===== config.mk =====
export PLATFORM = ihp-sg13g2
export DESIGN_NAME = mem_arbiter
export DESIGN_NICKNAME = d
export VERILOG_FILES = /design/src/rtl/bf8b_mem_pkg.sv /design/src/rtl/mem_array.sv /design/src/rtl/mem_arbiter.sv
export SDC_FILE = /design/constraint.sdc
export NUM_CORES = 2
export LEC_CHECK = 0
export ABC_CLOCK_PERIOD_IN_PS = 2000
export BUFFER_PORTS_ARGS = -buffer_cell sg13g2_buf_2
export CAP_MARGIN = 25
export CELL_PAD_IN_SITES_DETAIL_PLACEMENT = 1
export CELL_PAD_IN_SITES_GLOBAL_PLACEMENT = 2
export CORE_AREA = 25 25 633 636
export DETAILED_ROUTE_END_ITERATION = 7
export DIE_AREA = 0 0 658 661
export HOLD_SLACK_MARGIN = 0.15
export PLACE_DENSITY = 0.92
export RECOVER_POWER = 100
export SLEW_MARGIN = 10
export SYNTH_ARGS = -nofsm -noshare
export SYNTH_HDL_FRONTEND = slang
export SYNTH_SLANG_ARGS = --single-unit

===== constraint.sdc =====
create_clock -name clk -period 2 [get_ports clk]
set_clock_uncertainty 0.05 [all_clocks]
set_input_delay 0 -clock clk [delete_from_list [all_inputs] [get_ports clk]]
set_output_delay 0 -clock clk [all_outputs]
set_load 0.01 [all_outputs]

===== src/rtl/bf8b_mem_pkg.sv =====
// Shared definitions for the unified byte memory arbiter: FSM state
// encoding, port identifiers and the wait-state counter width.
package bf8b_mem_pkg;

  localparam int CNT_W = 4;

  typedef enum logic [1:0] {
    ST_IDLE = 2'd0,
    ST_BUSY = 2'd1,
    ST_ACK  = 2'd2
  } state_t;

  localparam logic PORT_I = 1'b0;
  localparam logic PORT_D = 1'b1;

endpackage


===== src/rtl/mem_array.sv =====
// Single-port synchronous byte RAM with a registered read. No reset:
// contents survive a controller reset.
module mem_array #(
  parameter int M_WIDTH = 8
) (
  input  logic               clk,
  input  logic               we,
  input  logic [M_WIDTH-1:0] addr,
  input  logic [M_WIDTH-1:0] wdata,
  output logic [M_WIDTH-1:0] rdata
);

  logic [M_WIDTH-1:0] r_mem [2**M_WIDTH];

  // Write when enabled; read port is registered every cycle.
  always_ff @(posedge clk) begin
    if (we) r_mem[addr] <= wdata;
    rdata <= r_mem[addr];
  end

endmodule


===== src/rtl/mem_arbiter.sv =====
// Arbiter in front of a unified single-port byte memory, serving a fetch
// port (I, read-only) and a load/store port (D). Accesses are serialised
// and padded with WAIT_STATES cycles between grant and access.
// Optional build macro: MEM_ARB_ROUND_ROBIN_EN -- ties alternate between
// ports using a last-winner flag; otherwise D always wins a tie.
//
//   state | meaning
//   IDLE  | waiting for a request; grant and latch request fields
//   BUSY  | counting wait states; access the array when count is zero
//   ACK   | one-cycle ready pulse to the granted port
module mem_arbiter #(
  parameter int M_WIDTH     = 8,
  parameter int WAIT_STATES = 1
) (
  input  logic               clk,
  input  logic               rst,
  input  logic               i_req,
  input  logic [M_WIDTH-1:0] i_addr,
  output logic [M_WIDTH-1:0] i_data,
  output logic               i_ready,
  input  logic               d_req,
  input  logic               d_we,
  input  logic [M_WIDTH-1:0] d_addr,
  input  logic [M_WIDTH-1:0] d_wdata,
  output logic [M_WIDTH-1:0] d_rdata,
  output logic               d_ready,
  output logic               busy
);
  import bf8b_mem_pkg::*;

  state_t             r_state, w_state_nxt;
  logic [CNT_W-1:0]   r_cnt, w_cnt_nxt;
  logic               r_gnt, r_we;
  logic [M_WIDTH-1:0] r_addr, r_wdata;
  logic [M_WIDTH-1:0] r_i_data, r_d_rdata;
  logic [M_WIDTH-1:0] w_rdata;
  logic               w_grant, w_access, w_winner, w_mem_we;
  logic               w_ack_i, w_ack_d;

`ifdef MEM_ARB_ROUND_ROBIN_EN
  logic r_last;

  // Pick the winner: on a tie, the port that did not win the last grant.
  always_comb begin
    w_winner = PORT_I;
    if (i_req && d_req) w_winner = ~r_last;
    else if (d_req)     w_winner = PORT_D;
  end

  // Remember who won the most recent grant (contested or not).
  always_ff @(posedge clk) begin
    if (!rst)         r_last <= PORT_I;
    else if (w_grant) r_last <= w_winner;
  end
`else
  // Pick the winner: fixed priority, D beats I.
  always_comb begin
    w_winner = PORT_I;
    if (d_req) w_winner = PORT_D;
  end
`endif

  // Next-state and counter logic.
  always_comb begin
    w_state_nxt = r_state;
    w_cnt_nxt   = r_cnt;
    w_grant     = 1'b0;
    w_access    = 1'b0;
    case (r_state)
      ST_IDLE: begin
        if (i_req || d_req) begin
          w_grant     = 1'b1;
          w_cnt_nxt   = CNT_W'(WAIT_STATES);
          w_state_nxt = ST_BUSY;
        end
      end
      ST_BUSY: begin
        if (r_cnt != '0) begin
          w_cnt_nxt = r_cnt - 1'b1;
        end else begin
          w_access    = 1'b1;
          w_state_nxt = ST_ACK;
        end
      end
      ST_ACK:  w_state_nxt = ST_IDLE;
      default: w_state_nxt = ST_IDLE;
    endcase
  end

  // State and wait counter registers.
  always_ff @(posedge clk) begin
    if (!rst) begin
      r_state <= ST_IDLE;
      r_cnt   <= '0;
    end else begin
      r_state <= w_state_nxt;
      r_cnt   <= w_cnt_nxt;
    end
  end

  // Latch the winning request at grant; later changes on the inputs are ignored.
  always_ff @(posedge clk) begin
    if (w_grant) begin
      r_gnt   <= w_winner;
      r_wdata <= d_wdata;
      if (w_winner == PORT_D) begin
        r_addr <= d_addr;
        r_we   <= d_we;
      end else begin
        r_addr <= i_addr;
        r_we   <= 1'b0;
      end
    end
  end

  // A write is blocked if reset arrives on the access edge.
  assign w_mem_we = w_access && r_we && rst;

  mem_array #(.M_WIDTH(M_WIDTH)) u_mem (
    .clk   (clk),
    .we    (w_mem_we),
    .addr  (r_addr),
    .wdata (r_wdata),
    .rdata (w_rdata)
  );

  assign w_ack_i = (r_state == ST_ACK) && (r_gnt == PORT_I);
  assign w_ack_d = (r_state == ST_ACK) && (r_gnt == PORT_D);

  // Hold each port's last read byte; updated as the ACK cycle ends.
  always_ff @(posedge clk) begin
    if (!rst) begin
      r_i_data  <= '0;
      r_d_rdata <= '0;
    end else if (r_state == ST_ACK && !r_we) begin
      if (r_gnt == PORT_I) r_i_data  <= w_rdata;
      else                 r_d_rdata <= w_rdata;
    end
  end

  // During ACK the freshly registered array byte is presented directly.
  assign i_data  = w_ack_i ? w_rdata : r_i_data;
  assign d_rdata = (w_ack_d && !r_we) ? w_rdata : r_d_rdata;
  assign i_ready = w_ack_i;
  assign d_ready = w_ack_d;
  assign busy    = (r_state == ST_BUSY) || (r_state == ST_ACK);

endmodule


After elaboration in Yosys (flattened, before gate mapping):

Memory sizes are Yosys's and may differ from the RTL's. A register that Yosys moved wholly into a read port is not among the register bits.
Index checks and enable logic that the tools add are counted.

* flip-flop bits (word level): 40
* latch bits: 0
* RAM bits: 2048
* ROM bits: 0
* input port bits: 29
* output and inout bits: 19
* logic and storage cells: 48
* memories: 1

* add/sub/neg operators: 1
* $mul: 0
* div/mod/pow operators: 0
* $lt $le $gt $ge: 0
* equality and inequality tests: 5
* shifts and indexed selects: 0
* multiplexer cells: 16
* bitwise operators: 1
* reductions and logical operators: 16

Memory list
* u_mem.r_mem: words 256, bits a word 8, rd ports 1, clocked after Yosys merged registers in 1, wr ports 1, RTL line mem_array.sv:13 `logic [M_WIDTH-1:0] r_mem [2**M_WIDTH];`

Operator list (number)
* $mux W8: 3
* $mux W4: 2
* $pmux W4 S2: 1
* $mux W1: 7
* $logic_and A1 B1 Y1: 6
* $ne A2 B2 Y1 const B: 3
* $reduce_and A2 Y1: 3
* $mux W2: 2
* $pmux W2 S2: 1
* $reduce_bool A4 Y1: 1
* $sub A4 B1 Y4 const B: 1
* $reduce_and A3 Y1: 1
* $eq A2 B1 Y1 const B: 1
* $eq A2 B2 Y1 const B: 1
* $logic_not A2 Y1: 1
* $logic_or A1 B1 Y1: 2
* $reduce_bool A2 Y1: 1
* $logic_not A1 Y1: 1
* $not A1 Y1: 1

Longest topological paths before layout:

* depth in word-level cells: 7
* depth in mapped cells: 14

Modules after synthesis:

Synthesis repeated with hierarchy kept, for this count alone.

* cells, all modules: 6150
* area, all modules: 181628.2 um2

Modules (own cells, without submodules)
* mem_array: times used 1, cells each 5980, area each 177943.2 um2, seq. area each 100721.0 um2
* mem_arbiter: times used 1, cells each 170, area each 3685.0 um2, seq. area each 1959.6 um2

Worst setup path after synthesis:

No wires, ideal clock.

* path kind: register to register
* start: register r_addr[0]
* end: register u_mem.rdata[2], read port of u_mem.r_mem
* setup time: 0.130 ns
* data arrival time: 1.484 ns
* data required time: 1.820 ns
* path slack: 0.336 ns
* stages on the path, launching flop included: 10
* path buffers: 5
* clock period less this slack: 1.664 ns
* cell sequence: dfrbpq_1 > buf_4 > buf_8 > buf_4 > buf_2 > buf_4 > mux4_1 > mux4_1 > a221oi_1 > nand3_1

RTL lines
* start: declaration: RTL line mem_arbiter.sv:34 `logic [M_WIDTH-1:0] r_addr, r_wdata;`
* start signal: assignment: RTL line mem_arbiter.sv:107 `r_addr <= d_addr;`
* start signal: assignment: RTL line mem_arbiter.sv:110 `r_addr <= i_addr;`
* end: declaration: RTL line mem_array.sv:10 `output logic [M_WIDTH-1:0] rdata`

Final worst setup path:

* start: input port rst
* end: memory u_mem.r_mem[249][6]

* longest elaborated chain between the ends: 3

Ends and longest elaborated chain
* start: declaration: RTL line mem_arbiter.sv:16 `input logic rst,`
* $logic_and A1 B1 Y1: RTL line mem_arbiter.sv:117 `assign w_mem_we = w_access && r_we && rst;`
* $mux W1: RTL line mem_array.sv:17 `if (we) r_mem[addr] <= wdata;`
* $mux W1 (not written as such): RTL line mem_array.sv:17
* end: declaration: RTL line mem_array.sv:13

Every way passes these cells.

==> impl_results.md <==
- Seq cells post-synth: about 2100
- Root Buffer: buf_16
- Detail Route Antenna Nets: 0
- DIE WIDTH: around 660 um
- Basic-gate share of the synthesized area counting and, or, nand and nor cells: 0.0302
- Post-Route WL: 424000 um
- Vias in the first global route: 67000
- Final #Nets: around 9700
- First-pass GRT wire length: 602000 um
- CP Class: input port to flop
- Hold Path Origin: r_i_data[5]$_SDFFE_PN0P_
- WHS Endpoint: r_i_data[5]$_SDFFE_PN0P_
- Leak: 10000 nW
- Num CTS Buffers: 343
- Worst skew pair latency: 0.47 ns
- Fmax achieved: approximately 0.48 GHz
- Sw Pwr: 21.1 mW
- Hold Fails Final Rpt: 0
- Syn. warnings: 1
- Initial antenna violation count: 1
- Setup TNS Final: -30.33 ns
- Crit path max fanout: 6
- Switching share of power: 0.186
- Slew @ Worst Pin: ~0.56 ns
- Metal2 WL: 231000 um
- Overflow after GRT: 0
- Reg2reg path depth: 12
- Tcrit/Tclk final: 1.05
- Most frequent cells in the layout: mux2_1 (2130), tiehi (2096), dfrbpq_1 (2092)
- Port Buffers: 47
- Post-route cell area: 224000 sq um
- Maximum VDD drop: ~13000 uV
- # IOs: 48
- Final WS setup: -0.102 ns
- WL Metal3: 180000 um
- Gpl congestion: 0.495
- Outcome: finished with violations
- Die Y-Extent: 661 um
- Sequential power share: 0.512
- Maxcap violations: 0
- Residual DRC: 0
- Clk pwr share: 0.350
- Post-synthesis instance area: 180000 sq um
- Post-Syn Instances: 6458
- Failing checks: max-fanout violations, negative setup slack
- Worst-path clk slew: approximately 0.020 ns
- Area after DPL: just over 200000 sq um
- Max-fanout violation count: 1
- Reg2reg setup slack: -0.06 ns
- Post-synthesis compound-gate area fraction: 0.0166
- Ratio of cells with drive above 1 in the final layout: 0.156
- Mux cell area share after synthesis: 0.327
- HPWL after DPL: 310000 um
- DR pass1 iterations: 5
- Sequential area share after synthesis: 0.569
- TAP cells: 0
- Slew headroom: 0.776
- Pin count of the biggest net entering global routing: 17
- Crit Reg-Reg Endpoint: u_mem.rdata[5]$_DFF_P_
- CTS tree: done
- Largest family of logic cells by synthesized area: multiplexers
- Total GRT Usage: 0.122
- Most common cell after layout, fill and taps aside: mux2_1
- Crit path required time: 2.30 ns
- Layout Cells excl Fill: 9671
- Worst Setup End Kind: flop
- Routed vias: 62000
- Min-Delay Path Class: flop to flop
- Clk buf depth: 4
- H-Tree Depth: 6
- Synth-to-layout area growth: 24.1%
- Combinational share of power: 0.137
- Max Slew Vio Count: 0
- Setup violators final: 1119
- Setup crit start kind: input port
- Initial DRC Count: ~3300
- Unrepaired setup endpoints after global routing: yes
- Placed Instances: 9179
- Top-area cell type share of the netlist area: 0.569
- # fillers: 19900
- Pwr/cell area: 505 nW/um^2
- Hold Crit Depth: 2
- Worst EP arrival: ~2.4 ns
- Post-synthesis xor/xnor area fraction: 0
- Wire per inst: around 44 um
- Sink Count: 2096
- P_int: 92.0 mW
- Die area: roughly 430000 sq um
- Hold_ws: 0.260 ns
- Top cell type by total area after synthesis: dfrbpq_1
- Area contributors post-synth: dfrbpq_1 (57%), mux2_1 (21%), mux4_1 (11%), buf_8 (2.2%), buf_4 (1.4%)
- Core Footprint: between 300000 and 400000 sq um
- Vias per cell: between 6 and 7
- Yosys cell types: 34
- Synthesized area per cell: about 28 sq um
- Post-layout min period: roughly 2.1 ns
- Initial Utilization: 0.488
- Beginning of the worst register-to-register path: r_addr[0]$_DFFE_PP_
- Routed wl Metal4: 13000 um
- FP Rows: 161
[worst max-delay path, cell delays in order]
cell           delay, ns
dlygate4sd3_1       0.36
buf_2               0.07
dlygate4sd3_1       0.44
inv_1               0.15
nor3_1              0.17
and2_1              0.14
buf_4               0.18
nand4_1             0.14
buf_2               0.17
buf_4               0.13
nor2_2              0.08
buf_8               0.10
buf_1               0.10
mux2_1              0.16
[Yosys cell counts]
cell      number
a21o_1         2
a21oi_1       76
a221oi_1      29
a22oi_1      120
and2_1        22
and2_2         1
and4_1         4
buf_1        300
buf_16         4
buf_2        147
buf_4        178
buf_8        167
dfrbpq_1    2096
inv_1          9
mux2_1      2134
mux4_1       530
nand2_1       62
nand2_2        9
nand2b_1      72
nand2b_2      11
nand3_1       22
nand3b_1       4
nand4_1       19
nor2_1       183
nor2_2       119
nor2b_1       30
nor3_1        18
nor3_2         1
nor4_1        13
o21ai_1       61
or2_1         11
or3_1          1
or4_1          2
tiehi          1
[power groups by stage]
stage / Sequential, mW / Clock (mW) / Combinational (mW)
2_1_floorplan: 58.2 / 0 / 9.24
6_report: 58.0 / 39.6 / 15.5
4_1_cts: 58.0 / 39.5 / 15.0
3_3_place_gp: 58.4 / 0 / 14.2
3_5_place_dp: 58.4 / 0 / 14.4
5_1_grt: 58.0 / 41.1 / 16.2
[how the worst max path moves through the flow]
stage	depth (start not counted)	startpoint	endpoint	slack, ns
3_3_place_gp	12	r_addr[1]$_DFFE_PP_	u_mem.rdata[4]$_DFF_P_	-0.28
3_5_place_dp	12	r_addr[1]$_DFFE_PP_	u_mem.rdata[3]$_DFF_P_	-0.55
4_1_cts	12	r_addr[0]$_DFFE_PP_	u_mem.rdata[2]$_DFF_P_	-0.06
5_1_grt	11	r_state[1]$_SDFFE_PN0P_	u_mem.r_mem[174][6]$_DFFE_PP_	-0.18
2_1_floorplan	9	r_addr[0]$_DFFE_PP_	u_mem.rdata[2]$_DFF_P_	0.34
6_report	14	rst	u_mem.r_mem[249][6]$_DFFE_PP_	-0.10
[cell type report]
| class | instances | area, sq um | share of cell area |
|---|---|---|---|
| inverter | 9 | 50.8 | 0.000227 |
| clock buffer | 361 | 16400 | 0.0732 |
| antenna | 1 | 5.44 | 0.0000243 |
| multi-input combinational | 3556 | 67700 | 0.303 |
| timing repair buffer | 1552 | 21700 | 0.0971 |
| tie | 2096 | 15200 | 0.0680 |
| sequential | 2096 | 103000 | 0.459 |
[sequential cells by signal (all words and copies together) (netlist names)]
register	count
r_addr	8
r_cnt	4
r_d_rdata	8
r_gnt	1
r_i_data	8
r_state	2
r_wdata	8
r_we	1
u_mem.r_mem	2048
u_mem.rdata	8
[kinds of logic after synthesis]
family / count (synthesis)
other: 1
buffers and inverters: 805
multiplexers: 2664
AO/OA/AOI/OAI: 288
flip-flops: 2096
AND/OR/NAND/NOR: 604
[per-stage QoR]
step / utilization / total power, mW / setup slack (ns)
floorplan: - / 67.4 / 0.336
global placement: 0.553 / 72.6 / -0.277
detailed placement: 0.553 / 72.9 / -0.546
CTS: 0.603 / 113 / -0.0598
global route: 0.606 / 115 / -0.183
finish: 0.606 / 113 / -0.102
[what timing repair did]
item,4_1_cts,5_1_grt
resized for setup,167,137
pin swaps,29,37
endpoints found under the hold margin,40,0
hold buffers,54,0
setup endpoints to repair,1310,1306
setup buffers,25,54
[routing by layer]
| layer | part of all wire | vias to the layer above | GRT usage |
|---|---|---|---|
| Metal2 | 0.54 | 30400 | 0.305 |
| Metal5 | 0.00095 | - | 0.000369 |
| Metal3 | 0.42 | 1278 | 0.188 |
| Metal4 | 0.031 | 9 | 0.00540 |
| Metal1 | - | 30200 | - |
Power figures use the tool's default switching activity.
